==> src/rtl/bits_skid_pkg.sv <==
// Shared constants for the bits skid buffer: state encoding and parameter defaults.
package bits_skid_pkg;

  typedef enum logic [1:0] {
    ST_EMPTY = 2'd0,
    ST_ONE   = 2'd1,
    ST_FULL  = 2'd2
  } skid_state_t;

  localparam int DEFAULT_WIDTH       = 1;
  localparam int DEFAULT_RESET_VALUE = 0;

endpackage

==> src/rtl/bits_reg_en.sv <==
// WIDTH-bit load-enable register with synchronous active-low reset to RESET_VALUE.
module bits_reg_en
  import bits_skid_pkg::*;
#(
  parameter int               WIDTH       = DEFAULT_WIDTH,
  parameter logic [WIDTH-1:0] RESET_VALUE = WIDTH'(DEFAULT_RESET_VALUE)
) (
  input  logic             clk,
  input  logic             resetn,
  input  logic             en,
  input  logic [WIDTH-1:0] d,
  output logic [WIDTH-1:0] q
);

  always_ff @(posedge clk) begin
    if (!resetn) begin
      q <= RESET_VALUE;
    end else if (en) begin
      q <= d;
    end
  end

endmodule

==> src/rtl/bits_skid_buffer.sv <==
// Two-entry registered valid/ready skid buffer; O, O_valid and I_ready all come from flops.
//
// state    | meaning
// ST_EMPTY | no word held; O shows the last popped word (or RESET_VALUE)
// ST_ONE   | main holds the word on O
// ST_FULL  | main on O, skid holds the next word; upstream stalled
module bits_skid_buffer
  import bits_skid_pkg::*;
#(
  parameter int               WIDTH       = DEFAULT_WIDTH,
  parameter logic [WIDTH-1:0] RESET_VALUE = WIDTH'(DEFAULT_RESET_VALUE)
) (
  input  logic             CLK,
  input  logic             RESETN,
  input  logic [WIDTH-1:0] I,
  input  logic             I_valid,
  output logic             I_ready,
  output logic [WIDTH-1:0] O,
  output logic             O_valid,
  input  logic             O_ready,
  output logic [1:0]       COUNT
);

  skid_state_t      state;
  skid_state_t      state_next;
  logic             in_fire;
  logic             out_fire;
  logic             load_main;
  logic             load_skid;
  logic             main_from_skid;
  logic [WIDTH-1:0] main_d;
  logic [WIDTH-1:0] skid_q;

  assign in_fire  = I_valid & I_ready;
  assign out_fire = O_valid & O_ready;

  always_ff @(posedge CLK) begin
    if (!RESETN) begin
      state <= ST_EMPTY;
    end else begin
      state <= state_next;
    end
  end

  always_comb begin
    state_next     = state;
    load_main      = 1'b0;
    load_skid      = 1'b0;
    main_from_skid = 1'b0;
    case (state)
      ST_EMPTY: begin
        if (in_fire) begin
          state_next = ST_ONE;
          load_main  = 1'b1;
        end
      end
      ST_ONE: begin
        if (in_fire && out_fire) begin
          load_main = 1'b1;
        end else if (in_fire) begin
          state_next = ST_FULL;
          load_skid  = 1'b1;
        end else if (out_fire) begin
          state_next = ST_EMPTY;
        end
      end
      ST_FULL: begin
        // I_ready is low here, so only a pop can happen
        if (out_fire) begin
          state_next     = ST_ONE;
          load_main      = 1'b1;
          main_from_skid = 1'b1;
        end
      end
      default: state_next = ST_EMPTY;
    endcase
  end

  always_comb begin
    O_valid = (state != ST_EMPTY);
    I_ready = RESETN & (state != ST_FULL);
    case (state)
      ST_ONE:  COUNT = 2'd1;
      ST_FULL: COUNT = 2'd2;
      default: COUNT = 2'd0;
    endcase
  end

  assign main_d = main_from_skid ? skid_q : I;

  bits_reg_en #(
    .WIDTH       (WIDTH),
    .RESET_VALUE (RESET_VALUE)
  ) u_main (
    .clk    (CLK),
    .resetn (RESETN),
    .en     (load_main),
    .d      (main_d),
    .q      (O)
  );

  bits_reg_en #(
    .WIDTH       (WIDTH),
    .RESET_VALUE (RESET_VALUE)
  ) u_skid (
    .clk    (CLK),
    .resetn (RESETN),
    .en     (load_skid),
    .d      (I),
    .q      (skid_q)
  );

endmodule

==> config.mk <==
export PLATFORM = asap7
export DESIGN_NAME = bits_skid_buffer
export DESIGN_NICKNAME = d
export VERILOG_FILES = /design/src/rtl/bits_skid_pkg.sv /design/src/rtl/bits_reg_en.sv /design/src/rtl/bits_skid_buffer.sv
export SDC_FILE = /design/constraint.sdc
export NUM_CORES = 1
export LEC_CHECK = 0
export BUFFER_PORTS_ARGS = -buffer_cell BUFx2_ASAP7_75t_R
export CAP_MARGIN = 0
export CORE_AREA = 1 1 5.1 5.3
export CORNER = BC
export CTS_CLUSTER_SIZE = 14
export DETAILED_ROUTE_END_ITERATION = 6
export DIE_AREA = 0 0 6.1 6.3
export MAX_ROUTING_LAYER = M5
export PLACE_DENSITY_LB_ADDON = 0.15
export SLEW_MARGIN = 25
export SYNTH_ARGS = -nofsm -noshare
export SYNTH_HDL_FRONTEND = slang
export SYNTH_SLANG_ARGS = --single-unit
==> constraint.sdc <==
# times in ps, capacitances in fF
create_clock -name CLK -period 160 [get_ports CLK]
set_input_delay 24 -clock CLK [delete_from_list [all_inputs] [get_ports CLK]]
set_output_delay 24 -clock CLK [all_outputs]
set_load 2 [all_outputs]
[Word level (Yosys, flattened, before mapping)]
Cells that the tools add are included.
Cells by class
  bitwise gates (word level): 3
  muxes and demuxes: 15
  reductions and logical operators: 4
  eq/ne operators: 7
Operators with widths (number)
  2-to-1 mux 2 bit: 5
  inequality test 2 bit (second input constant): 4
  2-to-1 mux 1 bit: 7
  case mux 2 bit (3 select lines): 1
  case mux 2 bit (2 select lines): 1
  AND reduction 4 bit: 1
  AND 1 bit: 3
  inequality test 3 bit (second input constant): 1
  case mux 1 bit (3 select lines): 1
  equality test 2 x 1 -> 1 bit (second input constant): 1
  equality test 2 bit (second input constant): 1
  zero test 2 bit: 1
  nonzero test 2 bit: 1
  logical AND 1 bit: 1
Word-level totals
  input port bits: 5
  logic and storage cells: 32
  output and inout bits: 5
  bits in registers: 4

[Depth between registers and ports, before layout]
Gate-level depths: netlist of run 1.
  word-level depth: 6
  mapped depth: 5
  mapped depth without buffers: 4

[By module]
From an unflattened synthesis of run 1, not the netlist that was laid out.
Unflattened totals
  cells, all modules: 35
  area, all modules: 3.878 µm²
By module, submodules not included
  bits_skid_buffer: times used 1, cells each 25, area an instance 2.654 µm²
  bits_reg_en: times used 2, cells each 5, area an instance 0.612 µm²

[Least setup slack after synthesis of run 1]
OpenSTA, ideal clock, no wires.
  kind: register to register
  start point: register state[1]
  end point: register u_main.q
  library setup time: 15.0 ps
  cell stages (with the launch flop): 6
  setup slack: 26.3 ps
  arrival: 118.7 ps
  path through: DFFHQNx1 -> BUFx6f -> AND3x1 -> AO21x1 -> AO22x1 -> AO21x2
On the way
  cells in the longest elaborated chain, start to end: 6
  elaborated cells between the ends (all ways): 15
  classes of those cells: eq/ne (3); mux (6); bitwise (3); reduce/logical (3)
RTL lines
  start: declaration: line bits_skid_buffer.sv:24  | skid_state_t state;
  start signal: assignment: line bits_skid_buffer.sv:41  | state <= state_next;
  inequality test 2 bit: line bits_skid_buffer.sv:81  | I_ready = RESETN & (state != ST_FULL);
  AND 1 bit: line bits_skid_buffer.sv:81
  AND 1 bit: line bits_skid_buffer.sv:34  | assign in_fire = I_valid & I_ready;
  logical AND 1 bit: line bits_skid_buffer.sv:58  | if (in_fire && out_fire) begin
  2-to-1 mux 1 bit: line bits_skid_buffer.sv:58
  case mux 1 bit (3 select lines): line bits_skid_buffer.sv:50  | case (state)
  end signal: assignment: line bits_reg_en.sv:17  | q <= RESET_VALUE;
  end signal: assignment: line bits_reg_en.sv:19  | q <= d;
  end: declaration: line bits_reg_en.sv:12  | output logic [WIDTH-1:0] q
Several ways; a longest one is shown, not always the timed one.
A chain may end at the register's enable or synchronous reset.

[Worst setup path after layout of run 1]
  start point: register state[1]
  end point: output COUNT[1]
On the way
  cells in the longest elaborated chain, start to end: 2
  elaborated cells between the ends (all ways): 3
  classes of those cells: eq/ne (2); mux (1)
RTL lines
  equality test 2 bit or equality test 2 x 1 -> 1 bit (tied branches): line bits_skid_buffer.sv:82  | case (state)
  case mux 2 bit (2 select lines) *: line bits_skid_buffer.sv:82
  end: declaration: line bits_skid_buffer.sv:21  | output logic [1:0] COUNT
Every way passes the cells marked *; elsewhere a longest branch is shown, timed or not.

==> results of run 1 <==
timing repair:
action                                  in CTS  in global routing
resized for setup                            2                  0
hold buffers                                 0                  0
endpoints found under the setup margin       1                  1
cloned                                       0                  0
setup buffers                                0                  4
cell usage after synthesis:
cell type | number | area (um2)
NAND2x1 | 5 | 0.437
DFFHQNx1 | 4 | 1.17
AND2x2 | 3 | 0.262
BUFx6f | 3 | 0.437
INVx1 | 3 | 0.131
OA211x2 | 3 | 0.350
AND3x1 | 2 | 0.175
AO21x1 | 2 | 0.175
OA21x2 | 2 | 0.204
OR3x1 | 2 | 0.175
AO21x2 | 1 | 0.102
AO22x1 | 1 | 0.131
AOI221x1 | 1 | 0.204
INVx2 | 1 | 0.0583
INVx5 | 1 | 0.102
NOR2x1 | 1 | 0.0875
OAI21x1 | 1 | 0.117
OR4x1 | 1 | 0.102
placed cells by master, fill, tap and decap left out, types with 2 or more instances in the layout:
cell type  netlist  routed
BUFx2            0      12
NAND2x1          5       5
BUFx3            0       5
INVx1            3       3
AND2x2           3       3
OA211x2          3       3
OA21x2           2       2
AND3x1           2       2
AO21x1           2       2
OR3x1            2       2
DFFHQNx2         0       2
DFFHQNx1         4       2
cell type report:
type / count / area [um2]
Timing Repair Buffer: 14 / 1.09
Tap cell: 30 / 0.875
Multi-Input combinational cell: 25 / 2.52
Sequential cell: 4 / 1.20
Inverter: 5 / 0.292
Clock buffer: 3 / 0.219
Fill cell: 96 / 10.2
kinds of logic (layout without fill, tap and decap cells):
group                  count (synthesis)  after routing  synth area share
AOI/OAI and AO/OA                     11             11             0.290
buffers and inverters                  8             22             0.165
DFF                                    4              4             0.264
and+or+nand+nor                       14             14             0.281
worst max-delay path, cell delays in order, from the launching register on:
cell      delay [ps]
DFFHQNx2          50
INVx1             18
AND2x2            19
BUFx2             15
how the worst min path moves through the flow:
stage            from                    end  slack (ps)
6_report            I  u_skid.q$_SDFFE_PN0P_          20
3_5_place_dp   RESETN  state[0]$_SDFFE_PN0P_          48
4_1_cts             I  u_skid.q$_SDFFE_PN0P_          20
2_1_floorplan  RESETN  state[0]$_SDFFE_PN0P_          27
5_1_grt             I  u_skid.q$_SDFFE_PN0P_          18
3_3_place_gp        I  u_skid.q$_SDFFE_PN0P_          48
sequential cells by signal, summed over array words and instances, names as in the netlist:
| name | flops |
|---|---|
| u_main.q | 1 |
| state | 2 |
| u_skid.q | 1 |
routing by layer:
layer / wire length (um) / global-route usage
M4: 5 / 0.0103
M6: 0 / -
M7: 0 / -
M5: 7 / 0.0359
M3: 38 / 0.0456
M2: 34 / 0.0634
metrics by stage:
stage                     total power [mW]  area, um2  utilization
after CTS                            0.118       5.85        0.356
after detailed placement            0.0756       5.60        0.341
final                                0.120       6.20        0.378
after global routing                 0.126       6.20        0.378
after global placement              0.0756       5.60        0.341
after floorplan                     0.0695       4.42            -
report_power, final:
| group | switching, mW | internal (mW) |
|---|---|---|
| Clock | 0.0170 | 0.0247 |
| Combinational | 0.0159 | 0.0180 |
| Sequential | 0.00280 | 0.0415 |
==> flow_metrics.py, run 1 <==
metrics = {
    "die": {
        "dieArea_um2": 38.4,
        "io_pins": 10,
        "placeableCoreArea_um2": 16.4,
        "die_w_um": 6.10,
        "die_h_um": 6.30,
        "fp-row-count": 15,
        "start_util": 0.269,
    },
    "global_route": {
        "grt_pass1_wl_um": 136,
        "grt_remaining_overflow": 0,
        "grt_max_degree": 9,
        "grtUsageTotal": 0.0400,
        "grt_pass1_vias": 330,
    },
    "final_layout": {
        "antenna_cells": 0,
        "instances_no_fill": 81,
        "final_nets": 58,
        "area_growth_pct": 40.3,
        "drive_gt1_frac": 0.588,
    },
    "flow_run": {
        "drv_cap": 0,
    },
    "cts": {
        "cts_made_buffers": 3,
        "cts-root-buf": "BUFx2",
        "h-tree-depth": 1,
        "clk_latency_ps": 26,
        "cts_tree": "built",
        "clkSinkCount": 4,
        "clk_pin_slew_ps": 8,
        "clock_path_buffers": 2,
    },
    "synthesis": {
        "ys_ff_latch": 4,
        "yosysSeqAreaShare": 0.264,
        "syn_area_um2": 4.42,
        "yosysWarnings": 1,
        "yosysUniqueCellTypes": 18,
        "syn_area_per_cell_um2": 0.119,
        "syn_nets": 42,
        "synth_cells": 37,
    },
    "worst_hold_path": {
        "hp-class": "primary input to flop",
        "whs_path_depth": 2,
    },
    "detailed_routing": {
        "route.detailed.wl_per_inst_um": 1.05,
        "drt_pre_antenna_iters": 2,
        "wl_um": 85,
        "num_vias": 356,
        "vias_per_cell": 4.40,
        "ant_nets": 0,
        "drc": 0,
        "drtIter0Drc": 8,
    },
    "place": {
        "numPortBuffers": 9,
        "hpwl_um": 63.3,
        "gp_congestion": 0.485,
        "dp.cells": 74,
        "pre_cts_slack_ps": 15.9,
    },
    "status": {
        "outcome": "completed",
    },
    "critical_path": {
        "critPathArrivalTime_ps": 129,
        "cp_max_fo": 7,
        "startpoint_type": "flop",
        "r2r_end": "u_skid.q$_SDFFE_PN0P_",
        "worstPathRequired_ps": 136,
        "r2r_cells": 5,
        "cp-endpoint": "COUNT[1]",
        "ff2ff_setup_slack_ps": 19,
        "rr_startpoint": "state[1]$_SDFFE_PN0P_",
        "worstSetupStartpoint": "state[1]$_SDFFE_PN0P_",
        "end_kind": "output port",
        "worstSetupPathType": "flop to output port",
    },
    "timing": {
        "setup-violations-final": 0,
        "finalCriticalPeriod_ps": 153,
        "setup_slack_ps": 6.59,
        "tightest_slew_ps": 29.3,
        "slew_headroom": 0.908,
        "final.period_utilization": 0.959,
        "tns_ps": 0,
        "skew_ps": 0.797,
        "hold_slack_ps": 20.3,
        "drv_slew": 0,
        "hold_viol": 0,
        "fmax_mhz": 6520,
        "rsz0062_at_grt": "no",
    },
    "power_and_ir_drop": {
        "p_leak_nw": 3.68,
        "p_per_area_mw_per_mm2": 19300,
        "ir_drop_mv": 2.33,
    },
}
(Power assumes the default switching activity.)
==> inputs of run 2 (changes only) <==
--- a/config.mk
+++ b/config.mk
@@ -5,6 +5,7 @@
 export SDC_FILE = /design/constraint.sdc
 export NUM_CORES = 1
 export LEC_CHECK = 0
+export ABC_AREA = 1
 export BUFFER_PORTS_ARGS = -buffer_cell BUFx2_ASAP7_75t_R
 export CAP_MARGIN = 0
 export CORE_AREA = 1 1 5.1 5.3
==> run 2 against run 1 <==
  * Clock skew decreased by 0.52 ps
  * Clock power is 4% lower
  * Die area unchanged
  * Fmax shrank 0.79%
  * Sequential share of layout area down 0.86 points
  * Sequential cell count is the same
  * Synthesized area up 0.97%
  * Combinational power is 20% lower
  * Global-route usage is 0.23 points lower
  * Critical path depth up 2
  * Total power down 9.5%
  * Final area rose by 2.1%
  * Critical path type unchanged
  * Largest power group unchanged
==> flow_metrics.py, run 2 <==
metrics = {
    "synthesis": {
        "synthFlopType": "DFFHQNx1",
        "syn_nets": 41,
        "syn_area_per_cell_um2": 0.124,
        "yosysWarnings": 1,
        "synth_top_area_frac": 0.261,
        "synthArstFlopShare": 0,
        "synth_top_area_cell": "DFFHQNx1",
        "ys_ff_latch": 4,
        "syn_area_um2": 4.46,
        "synth_cells": 36,
        "yosysSeqAreaShare": 0.261,
        "yosysUniqueCellTypes": 15,
        "netlist_top_cells_count": "INVx1, NAND2x1, DFFHQNx1, NOR2x1",
        "synthTopCellsByArea": "DFFHQNx1, NAND3x1, NAND2x1",
    },
    "global_route": {
        "grtUsageTotal": 0.0377,
        "m2_usage": 0.0510,
        "grt_util_m4": 0.0229,
        "grt-busiest-layer": "M2",
        "grt_max_degree": 6,
        "grt_pass1_vias": 321,
        "m3_usage": 0.0439,
        "grt_remaining_overflow": 0,
        "grt_pass1_wl_um": 127,
    },
    "timing": {
        "finalCriticalPeriod_ps": 155,
        "hold_slack_ps": 17.1,
        "setup-violations-final": 0,
        "drv_slew": 0,
        "hold_viol": 0,
        "rsz0062_at_grt": "no",
        "skew_ps": 0.278,
        "tightest_slew_ps": 53.5,
        "slew_headroom": 0.833,
        "fmax_mhz": 6470,
        "final.period_utilization": 0.967,
        "tns_ps": 0,
    },
    "die": {
        "die_w_um": 6.10,
        "io_pins": 10,
        "fp-row-count": 15,
        "dieArea_um2": 38.4,
        "start_util": 0.272,
        "die_h_um": 6.30,
        "placeableCoreArea_um2": 16.4,
    },
    "cts": {
        "postCtsHoldBufs": 0,
        "h-tree-depth": 1,
        "clock_path_buffers": 2,
        "cts_tree": "built",
        "clk_pin_slew_ps": 8,
        "clk_latency_ps": 25,
        "cts_made_buffers": 3,
        "cts-root-buf": "BUFx2",
        "clkSinkCount": 4,
        "post_cts_resized": 0,
    },
    "critical_path": {
        "r2r_cells": 5,
        "slowest_stage": "DFFHQNx1",
        "worstSetupPathType": "flop to output port",
        "critPathArrivalTime_ps": 131,
        "path_cells": "BUFx3 > INVx4 > NOR2x2 > NOR2x1 > BUFx2",
        "end_kind": "output port",
        "r2r_end": "u_main.q$_SDFFE_PN0P_",
        "ff2ff_setup_slack_ps": 25,
        "worstPathRequired_ps": 136,
        "rr_startpoint": "state[1]$_SDFFE_PN0P_",
        "startpoint_type": "flop",
        "cp_max_fo": 4,
        "critPathMaxStageDelay_ps": 41,
    },
    "detailed_routing": {
        "drc": 0,
        "wl_um": 74,
        "num_vias": 339,
        "m4_length_um": 8,
        "route.detailed.wl_per_inst_um": 0.925,
        "vias_per_cell": 4.24,
        "wl_m2_um": 28,
        "drtIter0Drc": 0,
        "wl_m3_um": 31,
        "drt_pre_antenna_iters": 1,
        "ant_nets": 0,
    },
    "worst_hold_path": {
        "hp-start": "I",
        "min_to": "u_skid.q$_SDFFE_PN0P_",
        "hp-class": "primary input to flop",
        "whs_path_depth": 3,
    },
    "final_layout": {
        "drive_gt1_frac": 0.440,
        "largest_register_ffs": 2,
        "layout_commonest_cell": "BUFx2",
        "final_nets": 57,
        "fillCellCount": 112,
        "top_regs": "state (2), u_main.q (1), u_skid.q (1)",
        "layout_common_cells": "BUFx2, INVx1, NAND2x1, NOR2x1, DFFHQNx1",
        "area_growth_pct": 41.8,
        "antenna_cells": 0,
        "largest_register": "state",
    },
    "place": {
        "hpwl_um": 65.7,
        "gp_congestion": 0.488,
        "numPortBuffers": 9,
    },
    "power_and_ir_drop": {
        "ir_drop_mv": 2.82,
        "p_per_area_mw_per_mm2": 17100,
        "p_leak_nw": 3.57,
    },
    "flow_run": {
        "drv_cap": 0,
    },
    "status": {
        "outcome": "completed",
    },
}
[run 2: per-layer routing]
| layer | vias up | part of all wire |
|---|---|---|
| M7 | - | 0 |
| M6 | 0 | 0 |
| M5 | 0 | 0.068 |
| M4 | 13 | 0.11 |
| M3 | 15 | 0.42 |
| M2 | 172 | 0.38 |
| M1 | 139 | - |
[run 2: metrics by stage]
step,cell area [um2],utilization,setup WS [ps],std cells,total power [mW]
after floorplan,4.46,-,26.3,36,0.0598
after global placement,5.93,0.362,21.7,75,0.0676
after detailed placement,5.93,0.362,21.1,75,0.0677
after CTS,6.15,0.375,3.93,78,0.107
after global routing,6.33,0.386,0.593,80,0.113
final,6.33,0.386,5.36,80,0.108
[run 2: timing repair]
| action | 4_1_cts | 5_1_grt |
|---|---|---|
| setup buffers | 0 | 2 |
| endpoints found under the hold margin | 0 | 0 |
| endpoints found under the setup margin | 0 | 1 |
[run 2: kinds of logic (layout without fill, tap and decap cells)]
| logic type | Yosys count | count (layout) | share of synthesized area |
|---|---|---|---|
| compound gates | 6 | 6 | 0.163 |
| buf+inv | 8 | 22 | 0.121 |
| flops | 4 | 4 | 0.261 |
| simple gates | 18 | 18 | 0.454 |
[run 2: how the worst max path moves through the flow]
stage / from / to / slack (ps) / cells after the start
2_1_floorplan: state[1]$_SDFFE_PN0P_ / u_main.q$_SDFFE_PN0P_ / 26 / 5
3_3_place_gp: state[1]$_SDFFE_PN0P_ / u_main.q$_SDFFE_PN0P_ / 22 / 5
3_5_place_dp: state[1]$_SDFFE_PN0P_ / u_main.q$_SDFFE_PN0P_ / 21 / 5
4_1_cts: state[0]$_SDFFE_PN0P_ / I_ready / 4 / 5
5_1_grt: state[0]$_SDFFE_PN0P_ / I_ready / 0.6 / 5
6_report: state[0]$_SDFFE_PN0P_ / I_ready / 5 / 5
[run 2: final cells by class]
cell class,instances,area [um2],area share
Timing Repair Buffer,12,0.919,0.145
Inverter,7,0.394,0.0622
Multi-Input combinational cell,24,2.76,0.435
Clock buffer,3,0.219,0.0346
Sequential cell,4,1.17,0.184
Tap cell,30,0.875,0.138
[run 2: critical path: cells and delay by family (launching register included)]
family | cells | cell delay (ps)
buffers and inverters | 3 | 44
flip-flops | 1 | 41
AND/OR/NAND/NOR | 2 | 19
[run 2: power breakdown]
part / switching, mW / internal, mW
logic: 0.0156 / 0.0115
registers: 0.00116 / 0.0402
clock network: 0.0154 / 0.0247
total: 0.0321 / 0.0763
